===== config.mk =====
export PLATFORM = asap7
export DESIGN_NAME = comparator_pipelined
export DESIGN_NICKNAME = d
export VERILOG_FILES = /design/src/rtl/comparator_pipelined.sv
export SDC_FILE = /design/constraint.sdc
export NUM_CORES = 1
export LEC_CHECK = 0
export BUFFER_PORTS_ARGS = -buffer_cell BUFx2_ASAP7_75t_R
export CORE_ASPECT_RATIO = 0.7
export CORE_MARGIN = 1
export CORE_UTILIZATION = 55
export CORNER = WC
export CTS_BUF_LIST = BUFx4_ASAP7_75t_R BUFx8_ASAP7_75t_R
export DETAILED_ROUTE_END_ITERATION = 10
export GPL_TIMING_DRIVEN = 0
export PLACE_DENSITY_LB_ADDON = 0.1
export SYNTH_ARGS = -nofsm -noshare
export SYNTH_HDL_FRONTEND = slang
export SYNTH_SLANG_ARGS = --single-unit

===== constraint.sdc =====
# times in ps, capacitances in fF
create_clock -name clk -period 490 [get_ports clk]
set_input_delay 73.5 -clock clk [delete_from_list [all_inputs] [get_ports clk]]
set_output_delay 73.5 -clock clk [all_outputs]
set_load 10 [all_outputs]

===== src/rtl/comparator_pipelined.sv =====
`timescale 1ns/1ps
// -----------------------------------------------------------------------------
// comparator_pipelined
//
// Pipelined magnitude comparator used for age/tag ordering. Two WIDTH-bit
// operands are compared CHUNK bits per stage, most significant slice first.
// The first slice that differs decides the result, and the decision then
// rides down the pipe unchanged. A valid/ready handshake, an opaque tag and
// a global enable stall are carried alongside each operation.
//
// Ports:
//   clk          rising-edge clock
//   rst_n        asynchronous active-low reset
//   enable       1 = pipeline runs, 0 = everything frozen and outputs masked
//   in_valid     operands presented
//   in_ready     stage 0 can take an operation this cycle
//   in1, in2     operands
//   signed_mode  1 = two's-complement compare, 0 = unsigned
//   in_tag       tag travelling with the operation
//   out_valid    result available
//   out_ready    consumer accepts the result
//   in1_greater  in1 > in2
//   in2_greater  in2 > in1
//   equal        in1 == in2
//   out_tag      tag of the presented result
// -----------------------------------------------------------------------------
module comparator_pipelined #(
    parameter int WIDTH = 32,
    parameter int CHUNK = 8,
    parameter int TAG_W = 4
) (
    input  logic             clk,
    input  logic             rst_n,
    input  logic             enable,
    input  logic             in_valid,
    output logic             in_ready,
    input  logic [WIDTH-1:0] in1,
    input  logic [WIDTH-1:0] in2,
    input  logic             signed_mode,
    input  logic [TAG_W-1:0] in_tag,
    output logic             out_valid,
    input  logic             out_ready,
    output logic             in1_greater,
    output logic             in2_greater,
    output logic             equal,
    output logic [TAG_W-1:0] out_tag
);

    localparam int STAGES = WIDTH / CHUNK;

    // Decision carried down the pipe. Once decided, gt/lt never change.
    typedef struct packed {
        logic decided;
        logic gt;
        logic lt;
    } dec_t;

    // One compare step: an undecided state is resolved by the first slice
    // pair that differs; equal slices leave it undecided.
    function automatic dec_t step(input dec_t s,
                                  input logic [CHUNK-1:0] a,
                                  input logic [CHUNK-1:0] b);
        dec_t r;
        // NOTE: r gets a full default before any branch so every path assigns it.
        r = s;
        if (!s.decided) begin
            if (a > b) begin
                r = '{decided: 1'b1, gt: 1'b1, lt: 1'b0};
            end else if (a < b) begin
                r = '{decided: 1'b1, gt: 1'b0, lt: 1'b1};
            end
        end
        return r;
    endfunction

    // Stage registers.
    logic [STAGES-1:0] valid_q;
    dec_t              dec_q [STAGES];
    logic [TAG_W-1:0]  tag_q [STAGES];
    // Operands are kept left-aligned: the slice still to be compared by the
    // next stage always sits in the top CHUNK bits.
    logic [WIDTH-1:0]  op1_q [STAGES];
    logic [WIDTH-1:0]  op2_q [STAGES];

    // Source of each stage (input port for stage 0, previous stage otherwise)
    // and the resulting next-state values.
    logic              src_valid [STAGES];
    dec_t              src_dec   [STAGES];
    logic [TAG_W-1:0]  src_tag   [STAGES];
    logic [WIDTH-1:0]  src_op1   [STAGES];
    logic [WIDTH-1:0]  src_op2   [STAGES];
    dec_t              dec_d     [STAGES];
    logic [WIDTH-1:0]  op1_d     [STAGES];
    logic [WIDTH-1:0]  op2_d     [STAGES];

    // load[k]: stage k takes whatever its source holds (entry or bubble).
    // A stage loads when it is empty or its content moves on, so bubbles
    // collapse and a full pipe drains with pass-through ready.
    logic [STAGES-1:0] load;

    assign load[STAGES-1] = !valid_q[STAGES-1] | out_ready;
    for (genvar k = 0; k < STAGES-1; k++) begin : g_load
        assign load[k] = !valid_q[k] | load[k+1];
    end

    for (genvar k = 0; k < STAGES; k++) begin : g_stage
        if (k == 0) begin : g_head
            // Flipping the sign bit of both operands maps two's-complement
            // order onto unsigned order, so only the top slice needs it and
            // signed_mode is consumed here at acceptance.
            assign src_valid[k] = in_valid;
            assign src_dec[k]   = '0;
            assign src_tag[k]   = in_tag;
            assign src_op1[k]   = {in1[WIDTH-1] ^ signed_mode, in1[WIDTH-2:0]};
            assign src_op2[k]   = {in2[WIDTH-1] ^ signed_mode, in2[WIDTH-2:0]};
        end else begin : g_body
            assign src_valid[k] = valid_q[k-1];
            assign src_dec[k]   = dec_q[k-1];
            assign src_tag[k]   = tag_q[k-1];
            assign src_op1[k]   = op1_q[k-1];
            assign src_op2[k]   = op2_q[k-1];
        end

        assign dec_d[k] = step(src_dec[k],
                               src_op1[k][WIDTH-1 -: CHUNK],
                               src_op2[k][WIDTH-1 -: CHUNK]);
        assign op1_d[k] = src_op1[k] << CHUNK;
        assign op2_d[k] = src_op2[k] << CHUNK;
    end

    always_ff @(posedge clk or negedge rst_n) begin
        if (!rst_n) begin
            valid_q <= '0;
            for (int k = 0; k < STAGES; k++) begin
                dec_q[k] <= '0;
                tag_q[k] <= '0;
                op1_q[k] <= '0;
                op2_q[k] <= '0;
            end
        end else if (enable) begin
            for (int k = 0; k < STAGES; k++) begin
                if (load[k]) begin
                    // NOTE: non-blocking so every stage sees its source's pre-edge value.
                    valid_q[k] <= src_valid[k];
                    // Payload only moves with a real entry; bubbles leave it alone.
                    if (src_valid[k]) begin
                        dec_q[k] <= dec_d[k];
                        tag_q[k] <= src_tag[k];
                        op1_q[k] <= op1_d[k];
                        op2_q[k] <= op2_d[k];
                    end
                end
            end
        end
    end

    // Outputs come straight from the last stage, masked by enable/valid.
    assign in_ready    = enable & load[0];
    assign out_valid   = enable & valid_q[STAGES-1];
    assign in1_greater = out_valid & dec_q[STAGES-1].gt;
    assign in2_greater = out_valid & dec_q[STAGES-1].lt;
    assign equal       = out_valid & !dec_q[STAGES-1].gt & !dec_q[STAGES-1].lt;
    assign out_tag     = out_valid ? tag_q[STAGES-1] : '0;

endmodule


## Yosys cells after proc, flatten, opt, wreduce, memory -nomap -nowiden

Cells that the tools add are included.

- Order comparisons: 8
- Muxes and demuxes: 12
- Bitwise logic cells: 12
- Reductions and logical operators: 14

Operator list:

| operator | number |
|---|---|
| $gt 8x8->1 | 4 |
| $lt 8x8->1 | 4 |
| $mux 3 | 8 |
| $reduce_and 3->1 | 4 |
| $reduce_and 2->1 | 4 |
| $and 1x1->1 | 6 |
| $logic_not 1->1 | 6 |
| $mux 2 | 3 |
| $mux 4 | 1 |
| $or 1x1->1 | 4 |
| $xor 1x1->1 | 2 |

- Bits in registers: 127
- Input bits: 74
- Output and inout bits: 9
- Logic and storage cells: 71

## Logic depth before layout (Yosys ltp)

Gate-level depths: netlist (run 1).

- Depth in word-level cells: 6
- Mapped depth: 7

## Worst setup path before layout (run 1)

Ideal clock, no wire load.

- Path kind: reg2out
- From: register valid_q[3]
- To: output port equal
- Data arrival time: 390.9 ps
- Slack: 25.6 ps
- Stages on the path, launching flop included: 5
- Path buffers: 0
- Cell sequence: DFFASRHQNx1 -> INVx1 -> NAND2x1 -> INVx1 -> AND3x1

- Cells in the longest elaborated chain, start to end: 3

RTL lines:

| item | line | RTL |
|---|---|---|
| start, declared | 77 | `logic [STAGES-1:0] valid_q;` |
| start signal, assigned by index | 144 | `valid_q[k] <= src_valid[k];` |
| $and 1x1->1 | 159 | `assign out_valid = enable & valid_q[STAGES-1];` |
| named net out_valid | 41 | `output logic out_valid,` |
| $and 1x1->1 (2 in a row) | 162 | `assign equal = out_valid & !dec_q[STAGES-1].gt & !dec_q[STAGES-1].lt;` |
| end, declared | 45 | `output logic equal,` |

The timed path passes the listed nets, and every way through them passes these cells.

## Worst setup path after layout (run 1)

- From: register valid_q[3]
- To: output port in_ready

- Cells in the longest elaborated chain, start to end: 6

RTL lines:

| item | line | RTL |
|---|---|---|
| $logic_not 1->1 | 101 | `assign load[STAGES-1] = !valid_q[STAGES-1] \| out_ready;` |
| $or 1x1->1 | 101 |  |
| $or 1x1->1 (3 in a row) | 103 | `assign load[k] = !valid_q[k] \| load[k+1];` |
| $and 1x1->1 | 158 | `assign in_ready = enable & load[0];` |
| end, declared | 36 | `output logic in_ready,` |

Every way passes these cells.

==> results of run 1 <==
area by class of cell:
class | instances | area [um2] | share of cell area, %
sequential | 127 | 48.1 | 41.2
multi-input combinational | 378 | 40.6 | 34.8
timing repair buffer | 139 | 11.1 | 9.49
tie | 127 | 5.55 | 4.75
clock buffer | 22 | 3.63 | 3.10
buffer | 29 | 2.92 | 2.49
tap | 80 | 2.33 | 1.99
inverter | 49 | 2.16 | 1.85
clock inverter | 7 | 0.467 | 0.399
placed cells by master, fill, tap and decap left out, types with 6 or more instances in the layout:
master         n
AND2x2        54
AOI21x1       43
INVx1         48
OAI22x1        7
OR2x2          7
AO21x2        43
NAND2x1       32
AND3x1        19
TIEHIx1      127
BUFx6f         9
AO22x1         6
BUFx3          8
XNOR2x2       29
OA21x2        22
NOR2x1        48
AND4x1        11
AO32x1         6
BUFx2        147
AO21x1        22
DFFASRHQNx1  127
BUFx8         19
worst min path at each step:
stage               cells after the start                     end                   start
floorplan                               0    dec_q[0]$_DFFE_PN0P_                   rst_n
global placement                        1  src_tag[4]$_DFFE_PN0P_  src_tag[4]$_DFFE_PN0P_
detailed placement                      1  src_tag[4]$_DFFE_PN0P_  src_tag[4]$_DFFE_PN0P_
CTS                                     3  op2_q[122]$_DFFE_PN0P_                 in2[18]
global route                            3  valid_q[3]$_DFFE_PN0P_               out_ready
finish                                  3  valid_q[3]$_DFFE_PN0P_               out_ready
routing by layer:
layer  vias to the layer above  wire length [um]  part of all wire, %  global-route usage, %
M1                        2380                 -                    -                      -
M2                        3500               674                   37                   23.7
M3                         370               888                   49                   20.0
M4                          71               169                  9.4                   3.07
M5                           0                68                  3.8                   3.23
M6                           0                 0                    0                      0
M7                           -                 0                    0                      0
state kept, by name, indices dropped and copies added (netlist names):
name     flops
dec_q       11
op1_d       24
op1_q       24
op2_d       24
op2_q       24
src_tag     12
tag_q        4
valid_q      4
kinds of logic (layout without fill, tap and decap cells):
logic type                 count (synthesis)  in the layout
and+or+nand+nor                          177            177
AOI/OAI and AO/OA                        169            169
DFF                                      127            127
buffers and inverters                     78            246
xor gates and xnor gates                  31             31
adders and majority gates                  1              1
other                                      1            127
per-stage QoR:
step / hold WS (ps) / cell area (um2) / cells / utilization [%]
after CTS: 2.04 / 116 / 951 / 69.2
final: 6.57 / 117 / 958 / 69.6
after global routing: 0.464 / 117 / 958 / 69.6
after detailed placement: 83.3 / 108 / 873 / 64.6
after global placement: 82.6 / 108 / 871 / 64.1
after floorplan: 45.3 / 99.4 / 710 / -
where the power goes:
part | leakage [uW] | internal (uW) | total [uW] | switching [uW]
logic | 0.706 | 134 | 244 | 109
clock network | 0.0740 | 114 | 201 | 86.8
registers | 0.320 | 294 | 345 | 50.5
repair_timing:
action,4_1_cts,5_1_grt
endpoints found under the hold margin,90,9
hold buffers,46,4
setup endpoints to repair,2,2
pin swaps,1,1
setup buffers,3,3
worst register-to-register path, stage by stage, from the launching register on:
cell         delay (ps)
DFFASRHQNx1         101
OR4x1                39
BUFx2                33
AND3x1               54
BUFx2                58
BUFx2                65
OA21x2               47
==> run metrics, run 1 <==
run status completed; worst path cell trace OR4x1, OA21x2, BUFx6f, BUFx12f; top_reg_cell synth DFFASRHQNx1; P&R area growth vs syn 24.5%; startpoint class of the critical path register; Yosys top cell area share ~50%; RR Startpoint valid_q[3]$_DFFE_PN0P_; Initial Util between 50% and 60%; Final Net Count 942; R2R Path End op2_q[93]$_DFFE_PN0P_; fillers between 800 and 900; Slew Viols, Final 0; #FFs+latches synth between 100 and 150; DRT Pass-1 Iters 4; critical path depth 4; setup TNS 0 ps; count of buffers from port buffering between 80 and 90; RSZ-0062 raised after global routing yes; Antenna diodes 0; CP delay by family, top flip-flops; Core Area about 170 um2; Worst Path Buf+Inv 2; Worst Clk Skew ~7.5 ps; die area ~230 um2; chip height ~13 um; XOR/XNOR share of the synthesized area roughly 5.3%; Iter 0 DRT Violations 116; most numerous cell in the Yosys netlist DFFASRHQNx1; TritonCTS buffer count 17; CP arrival slightly above 400 ps; Worst-Margin Slew between 100 and 150 ps; Worst VDD drop 0.00353 V; post-layout min period approximately 480 ps; Total Wirelength ~1800 um; synth top area cells DFFASRHQNx1 (51%), AOI21x1 (5.3%), AND2x2 (5.0%); worst skew pair latency 115 ps; Crit Path Category reg2out; Yosys Warn Count 1; Worst Setup SP valid_q[3]$_DFFE_PN0P_; Async SR Flop Fraction 100%; leakage power approximately 1.1 uW; Die Span X 17.6 um; Antenna Violating Nets Remaining 0; share of layout cells above drive strength 1 41.6%; Post-synth top cells DFFASRHQNx1 (127), AND2x2 (54), INVx1 (49); final hold violation count 0; vias per cell 6.60; pwr dens 6760 nW/um2; row count 40; Mapped Avg Cell Area between 0.15 and 0.2 um2; Critical Path Sink in_ready; routed vias about 6300; Adder-Cell Fraction of Synth Area less than 1%; Register-to-Register Path Depth 6; TritonCTS clock tree done; Mapped Cells ~580; Required @ worst endpoint around 420 ps; final worst setup slack approximately 13 ps; maxcap violations 0; clock buffer depth 2; global-route wire length before repair 2930 um; drt drc 0; CP max stage cell DFFASRHQNx1; routed len/inst between 1.5 and 2 um; HPWL Detailed about 1300 um; flop-to-flop setup slack roughly 59 ps; relative slew slack about three fifths; final global-route overflow total 0; critical path peak fanout 6; Peak Freq between 2000 and 2500 MHz; Post-Place Setup Slack between 50 and 60 ps; clock-pin transition on the worst setup and hold timing paths approximately 23 ps; crit share post-route between 90% and 100%; post-synthesis compound-gate area fraction a little over a fifth; vias in the first global route 6110; simple-gate area share of the yosys netlist between 10% and 20%; largest family of logic cells by synthesized area compound AO/OA/AOI/OAI gates; largest net degree at the start of global routing between 50 and 60; Clk Tree Root Cell BUFx4; overall power approximately 790 uW; Yosys top cell by area DFFASRHQNx1; HP Class in2reg; CP endpoint kind primary output; I/O pin count 83; largest stage delay on the critical path 108 ps; CTS H-tree depth 4; GRT Overall Usage 10.1%; Setup-failing EPs final 0; RD Place Congestion between 0.5 and 0.6; Sinks on Clock Net around 130; post-synthesis cell area about 94 um2; register area share after synthesis between 50% and 60%; post-synth cell types 34
No activity file was read; power rests on OpenSTA's default activity.
==> run 2, diff against run 1 <==
CORE_UTILIZATION = 30   (was 55)
==> run 2 against run 1 <==
  * Routed wire length grew 8.6%
  * Fmax is 0.57% lower
  * First-iteration DRC count decreased by 36%
  * Worst setup slack lost 2.7 ps
  * Combinational power barely moved
  * Critical endpoint unchanged
  * Largest power group unchanged
==> run metrics, run 2 (synthesis results as in run 1) <==
net switching power 253 uW (+2.9%); row count 54 (+35%); final worst setup slack 10.5 ps (-2.74 ps); routed len/inst 1.96 um (+4.5%); Final Net Count 948 (+0.64%); CTS H-tree depth 4 (unchanged); Initial Util 30.5% (-25 points); chip height 16.8 um (+30%); DR WL M3 896 um (+0.90%); R2R Path End op2_q[93]$_DFFE_PN0P_; TritonCTS buffer count 17 (unchanged); I/O pin count 83 (unchanged); HPWL Detailed 1500 um (+12%); largest net degree at the start of global routing 53 (+3.9%); Post-Layout Cell Count 995 (+3.9%); Iter 0 DRT Violations 74 (-36%); Total Wirelength 1960 um (+8.6%); Core Area 308 um2 (+83%); run status completed; Antenna diodes 0 (unchanged); Required @ worst endpoint 417 ps (about the same); post-layout min period 479 ps (+2.74 ps); HP Class in2reg; critical path peak fanout 6 (unchanged); global-route wire length before repair 3140 um (+7.2%); Die Span X 23.1 um (+31%); Post-Place Setup Slack 39.7 ps (-11.7 ps); DRT Pass-1 Iters 3 (-1); leakage power 1.11 uW (+1.0%); Clock power frac 26.4% (+0.9 points); routed vias 6265 (-0.89%); Slew Viols, Final 0 (unchanged); die area 389 um2 (+71%); RSZ-0062 raised after global routing yes; Register-to-Register Path Depth 6 (unchanged); vias per cell 6.30 (-4.6%); count of buffers from port buffering 81 (unchanged); Flop pwr share 43.1% (-0.6 points); drt drc 0 (unchanged); Clk Tree Root Cell BUFx4; TritonCTS clock tree done; Worst-Margin Slew 225 ps (+102 ps); commonest non-fill, non-tap cell in the layout BUFx2; commonest non-fill, non-tap cells in the layout BUFx2 (154), DFFASRHQNx1 (127), TIEHIx1 (127), AND2x2 (54); crit share post-route 97.9% (+0.56 points); maxcap violations 0 (unchanged); CP endpoint kind primary output; worst skew pair latency 115 ps (about the same); Crit Path Category reg2out; vias in the first global route 6126 (+0.26%); Core Util, Final 38.5% (-31 points); final global-route overflow total 0 (unchanged); RD Place Congestion 0.557 (+0.70%); final hold violation count 0 (unchanged); cell-internal power 546 uW (+0.55%); Antenna Violating Nets Remaining 0 (unchanged); Peak Freq 2090 MHz (-0.57%); GRT Overall Usage 6.43% (-3.7 points); share of layout cells above drive strength 1 42.2% (+0.59 points); Worst Clk Skew 7.35 ps (-0.115 ps); CP arrival 406 ps (+3 ps); clock buffer depth 2 (unchanged); clock-pin transition on the worst setup and hold timing paths 24 ps (about the same); Worst VDD drop 0.00205 V (-42%); Setup-failing EPs final 0 (unchanged); Sw Ratio 31.6% (+0.50 points); RR Startpoint valid_q[3]$_DFFE_PN0P_; startpoint class of the critical path register; Sinks on Clock Net 127 (unchanged); flop-to-flop setup slack 40 ps (-18 ps); P&R area growth vs syn 26.2%; Critical Path Sink in_ready; placed instance count 901 (+3.2%); pwr dens 6760 nW/um2 (about the same); relative slew slack 29.6% (-32 points); wire length on M4 99 um (-41%); Worst Setup SP valid_q[3]$_DFFE_PN0P_; DRT M2 WL 889 um (+32%); power share of the combinational group 30.5% (-0.4 points); setup TNS 0 ps (unchanged)
[run 2: worst min path at each step]
stage	start	end	cells after the start
after floorplan	rst_n	dec_q[0]$_DFFE_PN0P_	0
after global placement	src_tag[5]$_DFFE_PN0P_	src_tag[5]$_DFFE_PN0P_	1
after detailed placement	rst_n	tag_q[1]$_DFFE_PN0P_	1
after CTS	in2[20]	op2_q[124]$_DFFE_PN0P_	3
after global routing	in2[3]	op2_d[83]$_DFFE_PN0P_	3
final	in2[23]	op2_q[127]$_DFFE_PN0P_	3
[run 2: what timing repair did]
item,in CTS,in global routing
hold buffers,49,7
endpoints found under the hold margin,78,7
setup buffers,3,3
pin swaps,1,2
setup endpoints to repair,6,2
gates resized for setup,4,2
[run 2: metrics by stage]
step / cell area, um2 / hold slack (ps) / power, uW
5_1_grt: 119 / 6.30 / 833
2_1_floorplan: 99.4 / 45.3 / 541
6_report: 119 / 16.6 / 801
3_3_place_gp: 108 / 82.8 / 584
3_5_place_dp: 109 / 81.2 / 588
4_1_cts: 118 / 0.770 / 807
[run 2: critical path, cell delays in order (launching register included)]
cell and delay (ps):
DFFASRHQNx1 109, OR4x1 70, OA21x2 45, BUFx6f 32, BUFx12f 31
[run 2: area by class of cell]
cell class                 instances  area (um2)
buffer                            29        2.92
clock buffer                      22        3.63
clock inverter                    10       0.744
fill                            1511         189
inverter                          49        2.16
multi-input combinational        378        40.6
sequential                       127        48.1
tap                              108        3.15
tie                              127        5.55
timing repair buffer             145        11.6
[run 2: power groups by stage]
stage	clock network, uW	logic (uW)	registers (uW)
global route	224	259	350
detailed placement	0	236	352
CTS	215	245	346
global placement	0	232	352
floorplan	0	199	342
finish	211	244	345
[run 2: routing by layer]
metal,GRT usage [%],part of all wire (%),vias up
M5,1.94,3.5,0
M4,2.06,5.1,69
M6,0,0,0
M3,11.8,46,200
M2,15.8,45,3600
M1,-,-,2396
M7,0,0,-
==> run 3, diff against run 2 <==
SETUP_SLACK_MARGIN = 20.0   (was unset)
==> run 3 against run 2 <==
  * Clock skew up 0.52 ps
  * Routed wire length up 0.31%
  * Utilization up 0.11 points
  * First-iteration DRC count up 18%
  * Total power up 0.39%
  * Via count up 0.27%
  * Die area unchanged
  * Global-route usage about the same
  * Count of clock-buffer cells in the layout unchanged
  * Largest cell class unchanged
==> run metrics, run 3 (synthesis results as in run 1) <==
Clock power frac 26.3% (about the same); RD Place Congestion 0.557 (unchanged); RSZ-0062 raised after global routing yes; clock-pin transition on the worst setup and hold timing paths 24 ps (about the same); run status completed; final global-route overflow total 0 (unchanged); startpoint class of the critical path register; Sinks on Clock Net 127 (unchanged); global-route wire length before repair 3150 um (+0.32%); DR WL M3 902 um (+0.67%); commonest non-fill, non-tap cells in the layout BUFx2 (151), DFFASRHQNx1 (127), TIEHIx1 (127), AND2x2 (54), NOR2x1 (48); critical path peak fanout 3 (-3); CP arrival 403 ps (-3 ps); Core Area 308 um2 (unchanged); drt drc 0 (unchanged); count of buffers from port buffering 81 (unchanged); vias per cell 6.31 (+0.27%); row count 54 (unchanged); Final Net Count 948 (unchanged); DRT Pass-1 Iters 3 (unchanged); I/O pin count 83 (unchanged); Peak Freq 2100 MHz (+0.58%); relative slew slack 29.2% (-0.35 points); power share of the combinational group 30.8% (+0.3 points); CP endpoint kind primary output; Sw Ratio 31.6% (-0.039 points); Die Span X 23.1 um (unchanged); TritonCTS clock tree done; Clk Tree Root Cell BUFx4; CTS H-tree depth 4 (unchanged); share of layout cells above drive strength 1 42.4% (+0.23 points); worst skew pair latency 116 ps (about the same); Post-Layout Cell Count 995 (unchanged); die area 389 um2 (unchanged); commonest non-fill, non-tap cell in the layout BUFx2; Initial Util 30.5% (unchanged); DRT M2 WL 889 um (unchanged); crit share post-route 97.3% (-0.57 points); Antenna diodes 0 (unchanged); overall power 804 uW (+0.39%); leakage power 1.13 uW (+1.3%); Worst-Margin Slew 226 ps (+1.12 ps); Setup-failing EPs final 0 (unchanged); final hold violation count 0 (unchanged); P&R area growth vs syn 26.6%; pwr dens 6760 nW/um2 (about the same); Hold Path Depth 3 (unchanged); cell-internal power 549 uW (+0.45%); placed instance count 901 (unchanged); Core Util, Final 38.6% (+0.11 points); Flop pwr share 42.9% (-0.2 points); Antenna Violating Nets Remaining 0 (unchanged); Required @ worst endpoint 417 ps (about the same); chip height 16.8 um (unchanged); Slew Viols, Final 0 (unchanged); Total Wirelength 1960 um (+0.31%); clock buffer depth 2 (unchanged); maxcap violations 0 (unchanged); post-layout min period 477 ps (-2.78 ps); Crit Path Category reg2out; HPWL Detailed 1500 um (unchanged); Worst Clk Skew 7.87 ps (+0.523 ps); vias in the first global route 6129 (+0.049%); net switching power 254 uW (+0.27%); routed len/inst 1.97 um (+0.31%); HP Class in2reg; routed vias 6282 (+0.27%); TritonCTS buffer count 17 (unchanged); fillers 1506 (-0.33%); wire length on M4 102 um (+3.0%); GRT Overall Usage 6.45% (+0.027 points); Iter 0 DRT Violations 87 (+18%); Register-to-Register Path Depth 6 (unchanged); largest net degree at the start of global routing 53 (unchanged); Worst VDD drop 0.00206 V (about the same)
## run 3: worst paths after layout
check | start | end | slack, ps
max in group asynchronous | rst_n | op1_d[89]$_DFFE_PN0P_ | 350
worst max register to register | valid_q[3]$_DFFE_PN0P_ | op2_q[93]$_DFFE_PN0P_ | 42
worst min register to register | op2_d[60]$_DFFE_PN0P_ | op2_d[60]$_DFFE_PN0P_ | 83
worst max-delay path | valid_q[3]$_DFFE_PN0P_ | in_ready | 13
min in group asynchronous | rst_n | valid_q[3]$_DFFE_PN0P_ | 24
worst min-delay path | in2[23] | op2_q[127]$_DFFE_PN0P_ | 17
## run 3: layout make-up
class | count | area, um2 | area share [%]
Clock inverter | 10 | 0.744 | 0.626
Timing Repair Buffer | 145 | 11.9 | 9.97
Inverter | 49 | 2.17 | 1.83
Tie cell | 127 | 5.55 | 4.67
Sequential cell | 127 | 48.1 | 40.5
Buffer | 29 | 2.92 | 2.45
Clock buffer | 22 | 3.63 | 3.05
Tap cell | 108 | 3.15 | 2.65
Multi-Input combinational cell | 378 | 40.7 | 34.2
## run 3: stage by stage
stage	instance area, um2	setup TNS (ps)	setup WS [ps]	hold slack [ps]
final	119	0	13.3	16.9
after global routing	119	-6.69	-6.69	6.30
after CTS	118	0	5.93	0.770
after detailed placement	109	0	39.7	81.2
after global placement	108	-12.9	-1.37	82.8
after floorplan	99.4	0	25.6	45.3
## run 3: layer usage
metal  up-vias  track usage, %  part of all wire, %
M1        2396               -                    -
M2        3611            16.0                   45
M3         206            11.9                   46
M4          69            2.06                  5.2
M5           0            1.88                  3.4
M6           0               0                    0
M7           -               0                    0
## run 3: critical path: stages (launching register included)
cell,delay (ps)
DFFASRHQNx1,109
OR4x1,70
OA21x2,46
BUFx6f,31
BUFx12f,30
## run 3: power by group through the flow
stage               Clock [uW]  Combinational, uW  Sequential, uW
global route               224                262             350
detailed placement           0                236             352
global placement             0                232             352
floorplan                    0                199             342
CTS                        215                246             346
finish                     211                248             345
## run 3: what timing repair did
item / in CTS / in global routing
gates resized for setup: 6 / 13
setup buffers: 6 / 0
hold buffers: 49 / 7
pin swaps: 2 / 1
endpoints found under the setup margin: 9 / 5
hold endpoints to repair: 78 / 7
